**config.mk**
```make
export PLATFORM = asap7
export DESIGN_NAME = rst_seq
export DESIGN_NICKNAME = d
export VERILOG_FILES = /design/src/rtl/rst_seq.sv
export SDC_FILE = /design/constraint.sdc
export NUM_CORES = 1
export LEC_CHECK = 0
export BUFFER_PORTS_ARGS = -buffer_cell BUFx2_ASAP7_75t_R
export CAP_MARGIN = 40
export CORE_ASPECT_RATIO = 0.75
export CORE_MARGIN = 1
export CORE_UTILIZATION = 55
export CORNER = BC
export DETAILED_ROUTE_END_ITERATION = 16
export MAX_ROUTING_LAYER = M5
export PLACE_DENSITY = 0.79
export SYNTH_ARGS = -nofsm -noshare
export SYNTH_HDL_FRONTEND = slang
export SYNTH_SLANG_ARGS = --single-unit
```
**constraint.sdc**
```tcl
# times in ps, capacitances in fF
create_clock -name clk -period 310 [get_ports clk]
set_clock_uncertainty 20 [all_clocks]
set_input_delay 31 -clock clk [delete_from_list [all_inputs] [get_ports clk]]
set_output_delay 31 -clock clk [all_outputs]
set_load 2 [all_outputs]
```
**src/rtl/rst_seq.sv**
```systemverilog
// rst_seq: reset sequencer and request qualifier for the complex multiplier core.
// Filters a raw reset request, stretches it into a core reset of fixed length,
// holds off 'done' for a settle window after release, and counts accepted and
// rejected (too short) requests with saturating counters.
module rst_seq #(
  parameter int FILT      = 3,
  parameter int HOLD      = 4,
  parameter int WAIT_DONE = 2,
  parameter int CNT_W     = 8
) (
  input  logic             clk,
  input  logic             rst,
  input  logic             req_i,
  output logic             core_rst_o,
  output logic             done_o,
  output logic             busy_o,
  output logic [CNT_W-1:0] rst_cnt_o,
  output logic [CNT_W-1:0] glitch_cnt_o
);

  // The shared cycle counter must hold the largest terminal count of the three phases.
  localparam int MAX_A = (FILT > HOLD) ? FILT : HOLD;
  localparam int MAX_C = (MAX_A > WAIT_DONE) ? MAX_A : WAIT_DONE;
  localparam int CW    = (MAX_C > 1) ? $clog2(MAX_C) : 1;

  localparam logic [CW-1:0] HOLD_LAST = CW'(HOLD - 1);
  localparam logic [CW-1:0] WAIT_LAST = CW'(WAIT_DONE - 1);
  localparam logic [CW-1:0] FILT_LAST = CW'(FILT - 1);
  localparam logic [CW-1:0] CNT_ZERO  = CW'(1'b0);
  localparam logic [CW-1:0] CNT_ONE   = CW'(1'b1);

  typedef enum logic [1:0] {
    S_HOLD    = 2'd0,
    S_RELEASE = 2'd1,
    S_RUN     = 2'd2,
    S_QUAL    = 2'd3
  } state_e;

  state_e           state_q, state_d;
  logic [CW-1:0]    cnt_q, cnt_d;
  logic             armed_q, armed_d;
  logic             core_rst_q, core_rst_d;
  logic             done_q, done_d;
  logic             busy_q, busy_d;
  logic [CNT_W-1:0] rst_cnt_q, rst_cnt_d;
  logic [CNT_W-1:0] glitch_cnt_q, glitch_cnt_d;

  // Event counters stick at all-ones instead of wrapping.
  function automatic logic [CNT_W-1:0] sat_inc(input logic [CNT_W-1:0] v);
    logic [CNT_W-1:0] r;
    if (v == {CNT_W{1'b1}}) begin
      r = v;
    end else begin
      r = v + CNT_W'(1'b1);
    end
    return r;
  endfunction

  // Next-state, counter and arming logic; outputs are decoded from the next state.
  always_comb begin
    state_d      = state_q;
    cnt_d        = cnt_q;
    rst_cnt_d    = rst_cnt_q;
    glitch_cnt_d = glitch_cnt_q;
    // A low sample re-arms the qualifier; acceptance (below) only happens with req high.
    if (!req_i) begin
      armed_d = 1'b1;
    end else begin
      armed_d = armed_q;
    end

    case (state_q)
      S_HOLD: begin
        if (cnt_q == HOLD_LAST) begin
          state_d = S_RELEASE;
          cnt_d   = CNT_ZERO;
        end else begin
          cnt_d = cnt_q + CNT_ONE;
        end
      end
      S_RELEASE: begin
        if (cnt_q == WAIT_LAST) begin
          state_d = S_RUN;
          cnt_d   = CNT_ZERO;
        end else begin
          cnt_d = cnt_q + CNT_ONE;
        end
      end
      S_RUN: begin
        if (armed_q && req_i) begin
          if (FILT == 1) begin
            state_d   = S_HOLD;
            cnt_d     = CNT_ZERO;
            rst_cnt_d = sat_inc(rst_cnt_q);
            armed_d   = 1'b0;
          end else begin
            state_d = S_QUAL;
            cnt_d   = CNT_ONE;
          end
        end else begin
          state_d = S_RUN;
        end
      end
      S_QUAL: begin
        if (!req_i) begin
          state_d      = S_RUN;
          cnt_d        = CNT_ZERO;
          glitch_cnt_d = sat_inc(glitch_cnt_q);
        end else if (cnt_q == FILT_LAST) begin
          state_d   = S_HOLD;
          cnt_d     = CNT_ZERO;
          rst_cnt_d = sat_inc(rst_cnt_q);
          armed_d   = 1'b0;
        end else begin
          cnt_d = cnt_q + CNT_ONE;
        end
      end
      default: begin
        state_d = S_HOLD;
        cnt_d   = CNT_ZERO;
      end
    endcase

    core_rst_d = (state_d == S_HOLD);
    done_d     = (state_d == S_RUN) || (state_d == S_QUAL);
    busy_d     = (state_d != S_RUN);
  end

  // State, counters and registered outputs; rst forces the power-on hold phase.
  always_ff @(posedge clk) begin
    if (rst) begin
      state_q      <= S_HOLD;
      cnt_q        <= CNT_ZERO;
      armed_q      <= 1'b0;
      core_rst_q   <= 1'b1;
      done_q       <= 1'b0;
      busy_q       <= 1'b1;
      rst_cnt_q    <= {CNT_W{1'b0}};
      glitch_cnt_q <= {CNT_W{1'b0}};
    end else begin
      state_q      <= state_d;
      cnt_q        <= cnt_d;
      armed_q      <= armed_d;
      core_rst_q   <= core_rst_d;
      done_q       <= done_d;
      busy_q       <= busy_d;
      rst_cnt_q    <= rst_cnt_d;
      glitch_cnt_q <= glitch_cnt_d;
    end
  end

  assign core_rst_o   = core_rst_q;
  assign done_o       = done_q;
  assign busy_o       = busy_q;
  assign rst_cnt_o    = rst_cnt_q;
  assign glitch_cnt_o = glitch_cnt_q;

endmodule

```
==> impl_metrics.json, run 1 <==
{
  "syn_to_final_growth_pct": 14.5,
  "hold_viol_final": 0,
  "cpMaxStageDelayCell": "DFFHQNx1",
  "min_to": "core_rst_o",
  "m3WireLength_um": 146,
  "cts_tree": "done",
  "ys_top_cells_by_count": "INVx1, DFFHQNx1, OA211x2",
  "cts_setup_buffers": 0,
  "drive_above_1_share": 0.342,
  "r2r_cells": 4,
  "n_antenna_cell": 0,
  "hpwlAfterDp_um": 235,
  "max_stage_delay_ps": 65,
  "netlist_area_um2": 17.4,
  "tns_ps": 0,
  "num_rows": 17,
  "ctsResizeCount": 0,
  "cts.reportedPaths.clkPinSlew_ps": 31,
  "die_w_um": 8.50,
  "die_h_um": 6.88,
  "synth_top_cell_by_area": "DFFHQNx1",
  "drt-pass1-iter-count": 2,
  "synth_seq_cells": 23,
  "fin_area_um2": 20.0,
  "dp.cells": 189,
  "postRouteWirelength_um": 312,
  "slew_viol_final": 0,
  "fin_ws_ps": 102,
  "grt_use_m4": 0.0315,
  "wl_m2_um": 127,
  "cts_root_buf": "BUFx2",
  "cts_buffers": 3,
  "vias_per_cell": 6.59,
  "netlist.area_leader.share": 0.385,
  "critical_path_class": "flip-flop to flip-flop",
  "peakVddDrop_v": 0.00242,
  "end_kind": "flip-flop",
  "power_density_nw_per_um2": 10900,
  "final_nets": 165,
  "rsz0062_at_grt": "false",
  "rr_endpoint": "rst_cnt_o[6]",
  "max_slew.worst_pin.slew_ps": 81.8,
  "grt_use_m2": 0.167,
  "cts_hold_buf": 2,
  "holdCritStartpoint": "rst",
  "cts.sinks": 23,
  "fp.coreArea_um2": 29.5,
  "io_buffers": 21,
  "dieArea_um2": 58.5,
  "wl_m4_um": 30,
  "ys_seq_area_frac": 0.385,
  "min_period_ps": 208,
  "cp-start-kind": "flip-flop",
  "synthDistinctLibCells": 25,
  "netlist_top_cells_area": "DFFHQNx1, OA211x2, INVx1, OR4x1, OR3x1",
  "cp_top_family": "simple AND/OR/NAND/NOR gates",
  "m3_usage": 0.125,
  "grt_usage": 0.0902,
  "synth.avg_cell_area_um2": 0.123,
  "p_leak_nw": 12.2,
  "synthesis.nets": 145,
  "num_io_pins": 22,
  "worstHoldPathType": "input pin to flip-flop",
  "syn_inst": 142,
  "drtIter0Drc": 71,
  "dp_slack_ps": 97.5,
  "grt_pass1_wl_um": 516,
  "worstReg2RegStart": "state_q[1]",
  "fmax_mhz": 4800,
  "cts_max_level": 1,
  "gr-max-usage-layer": "M2",
  "gr-total-overflow": 0,
  "start_util": 0.591,
  "async_flop_share": 0,
  "critPathMaxFanout": 11,
  "critical_path_arrival_ps": 227,
  "drc": 0,
  "ant_nets": 0,
  "required_ps": 329,
  "reg2reg_slack_ps": 102,
  "slew_headroom": 0.744,
  "status": "completed",
  "grt_max_degree": 18,
  "instances_no_fill": 195,
  "ys.flop_type": "DFFHQNx1",
  "path_cells": "OR2x2, OR5x2, OR3x1, OA211x2",
  "gp_congestion": 0.533,
  "ys_warn_count": 1,
  "synth_most_common_cell": "INVx1",
  "grt_pass1_vias": 1191,
  "setup_violations": 0,
  "placement.cell_area_um2": 19.4,
  "min_path_cells": 3,
  "vias": 1285,
  "finalPower_mw": 0.217,
  "worst-path-buf-inv": 0,
  "clockBufferDepth": 2,
  "wl_per_cell_um": 1.60,
  "post-route-period-util": 0.672,
  "drv_cap": 0,
  "clock_latency_ps": 37
}
[cell families (layout without fill, tap and decap cells)]
kind of cell | count (synthesis) | after routing | synth area share
simple gates | 50 | 50 | 0.279
buf+inv | 36 | 55 | 0.104
compound gates | 32 | 32 | 0.223
flops | 23 | 23 | 0.385
xor+xnor | 1 | 1 | 0.00920
[registers in the layout, indices dropped and copies added (netlist names)]
name,cells
armed_q,1
busy_o,1
state_q,2
cnt_q,2
rst_cnt_o,8
glitch_cnt_o,8
core_rst_o,1
[worst min-delay path: cells and delay by family]
family	cells	cell delay (ps)
AOI/OAI and AO/OA	1	17
buffers and inverters	2	25
[stage by stage]
step,utilization,hold WS [ps]
2_1_floorplan,-,17.1
3_3_place_gp,0.657,18.4
3_5_place_dp,0.657,18.9
4_1_cts,0.677,3.79
5_1_grt,0.677,3.39
6_report,0.677,4.26
[placed cells by master (no fill, tap or decap), types with 3 or more instances in the layout]
cell type,netlist,layout
BUFx2,8,26
AO21x1,5,5
AND2x2,4,4
OR3x1,8,8
OR4x1,11,11
NOR2x1,4,4
DFFHQNx1,23,23
OA211x2,12,12
OR2x2,5,5
NAND2x1,3,3
OAI21x1,5,5
INVx1,28,28
AND3x1,7,7
AOI21x1,3,3
[final cells by class]
class	count	area, µm²
Clock buffer	4	0.452
Fill cell	145	9.52
Inverter	28	1.22
Multi-Input combinational cell	83	8.92
Sequential cell	23	6.71
Tap cell	34	0.991
Timing Repair Buffer	23	1.68
[routing by layer]
metal  vias up  share of wire
M6           0              0
M7           -              0
M4          16          0.096
M3          69           0.47
M2         669           0.41
M5           0          0.026
M1         531              -
[how the worst max path moves through the flow]
stage          cells past startpoint      endpoint  slack, ps          from
2_1_floorplan                      4  rst_cnt_o[6]        105  rst_cnt_o[3]
3_3_place_gp                       4  rst_cnt_o[6]         99    state_q[1]
3_5_place_dp                       4  rst_cnt_o[6]         97    state_q[1]
4_1_cts                            4  rst_cnt_o[6]        103    state_q[1]
5_1_grt                            4  rst_cnt_o[6]         97    state_q[1]
6_report                           4  rst_cnt_o[6]        102    state_q[1]
[power by group]
| part | switching [mW] | internal (mW) |
|---|---|---|
| sequential | 0.00659 | 0.116 |
| clock | 0.0351 | 0.0351 |
| combinational | 0.0118 | 0.0120 |
No activity file was read; power rests on OpenSTA's default activity.
==> run 2, diff against run 1 <==
--- a/config.mk
+++ b/config.mk
@@ -9,11 +9,11 @@
 export CAP_MARGIN = 40
 export CORE_ASPECT_RATIO = 0.75
 export CORE_MARGIN = 1
-export CORE_UTILIZATION = 55
+export CORE_UTILIZATION = 50
 export CORNER = BC
 export DETAILED_ROUTE_END_ITERATION = 16
 export MAX_ROUTING_LAYER = M5
-export PLACE_DENSITY = 0.79
+export PLACE_DENSITY = 0.76
 export SYNTH_ARGS = -nofsm -noshare
 export SYNTH_HDL_FRONTEND = slang
 export SYNTH_SLANG_ARGS = --single-unit
==> constraint.sdc (replaced) <==
# times in ps, capacitances in fF
create_clock -name clk -period 190 [get_ports clk]
set_clock_uncertainty 20 [all_clocks]
set_input_delay 19 -clock clk [delete_from_list [all_inputs] [get_ports clk]]
set_output_delay 19 -clock clk [all_outputs]
set_load 2 [all_outputs]
==> run 2 against run 1 <==
  * First-iteration DRC count fell by 58%
  * Register-to-register slack got worse by 100 ps
  * Highest routed layer unchanged
  * Largest power group unchanged
  * Wire length rose by 13%
  * Combinational power rose by 150%
  * Hold slack improved by 3.6 ps
==> impl_metrics.json, run 2 (synthesis gave the netlist of run 1 again) <==
{
  "cts_buffers": 3,
  "p_leak_nw": 16.5,
  "dieArea_um2": 62.7,
  "fin_ws_ps": 0.794,
  "tns_ps": 0,
  "wl_m2_um": 146,
  "mostFrequentLayoutCells": "INVx1, BUFx2, BUFx3",
  "drt-pass1-iter-count": 4,
  "wl_per_cell_um": 1.55,
  "critPathMaxFanout": 3,
  "cts.reportedPaths.clkPinSlew_ps": 30,
  "rsz0062_at_grt": "true",
  "fin_area_um2": 22.7,
  "critical_path_arrival_ps": 197,
  "gr-total-overflow": 0,
  "fmax_mhz": 5290,
  "n_antenna_cell": 0,
  "dp_slack_ps": -0.670,
  "cts_max_level": 1,
  "worstHoldPathType": "input pin to flip-flop",
  "status": "completed",
  "setup_violations": 0,
  "syn_to_final_growth_pct": 30.4,
  "die_h_um": 7.11,
  "num_io_pins": 22,
  "hpwlAfterDp_um": 265,
  "num_rows": 18,
  "top_layer_used": "M5",
  "postRouteWirelength_um": 353,
  "grt_pass1_vias": 1382,
  "holdCritStartpoint": "req_i",
  "clock_latency_ps": 37,
  "power_density_nw_per_um2": 14900,
  "vias_per_cell": 6.43,
  "drv_cap": 0,
  "fp.coreArea_um2": 32.8,
  "io_buffers": 21,
  "critical_path_class": "flip-flop to flip-flop",
  "drtIter0Drc": 30,
  "slew_viol_final": 0,
  "cts_root_buf": "BUFx2",
  "slew_headroom": 0.768,
  "start_util": 0.532,
  "clockBufferDepth": 2,
  "wl_m4_um": 29,
  "worstSetupStartpoint": "rst_cnt_o[3]",
  "max_slew.worst_pin.slew_ps": 74.2,
  "placement.cell_area_um2": 21.9,
  "vias": 1466,
  "drc": 0,
  "cts.sinks": 23,
  "grt_max_degree": 18,
  "drive_above_1_share": 0.448,
  "worstReg2RegStart": "rst_cnt_o[3]",
  "ant_nets": 0,
  "grt_pass1_wl_um": 593,
  "cts_tree": "done",
  "gp_congestion": 0.546,
  "required_ps": 198,
  "peakVddDrop_v": 0.00407,
  "m3WireLength_um": 165,
  "finalPower_mw": 0.338,
  "final_nets": 196,
  "min_period_ps": 189,
  "post-route-period-util": 0.996,
  "end_kind": "flip-flop",
  "cp-start-kind": "flip-flop",
  "grt_usage": 0.0961,
  "hold_viol_final": 0,
  "die_w_um": 8.82
}
==> run 2: path summary, 6_finish.rpt <==
path	end	slack [ps]	cells past startpoint
setup reg to reg	rst_cnt_o[5]	0.8	5
hold / removal	cnt_q[0]	8	4
setup / recovery	rst_cnt_o[5]	0.8	5
hold reg to reg	glitch_cnt_o[7]	20	1
==> run 2: per-layer routing <==
metal | global-route usage | up-vias
M6 | - | 0
M7 | - | -
M1 | - | 593
M4 | 0.0265 | 17
M2 | 0.171 | 767
M3 | 0.137 | 89
M5 | 0.0247 | 0
==> run 2: through the flow <==
step,std cells,utilization,hold slack [ps]
floorplan,142,-,11.2
global placement,218,0.668,14.4
detailed placement,218,0.668,13.8
CTS,225,0.684,7.10
global route,228,0.693,7.50
finish,228,0.693,7.90
==> run 2: cell type report <==
cell class              count  area [µm²]
inverters                  28        1.22
clock buffers               4       0.292
repair buffers             54        4.55
flip-flops and latches     23        6.71
well taps                  36        1.05
multi-input cells          83        8.92
fillers                   172        10.1
==> run 2: timing repair <==
| item | CTS | global route |
|---|---|---|
| setup buffers | 0 | 3 |
| hold endpoints to repair | 5 | 0 |
| hold buffers | 3 | 0 |
| endpoints found under the setup margin | 0 | 4 |
| gates resized for setup | 0 | 1 |
==> run 2: report_power, final <==
group          switching (mW)  internal, mW
Sequential            0.00448         0.190
Combinational          0.0290        0.0301
Clock                  0.0563        0.0283
==> run 2: worst max-delay path, stage by stage (launching register included) <==
cell and delay [ps]:
DFFHQNx1 44, OR4x1 28, OR5x2 44, BUFx6f 16, OAI21x1 8, AND3x1 19
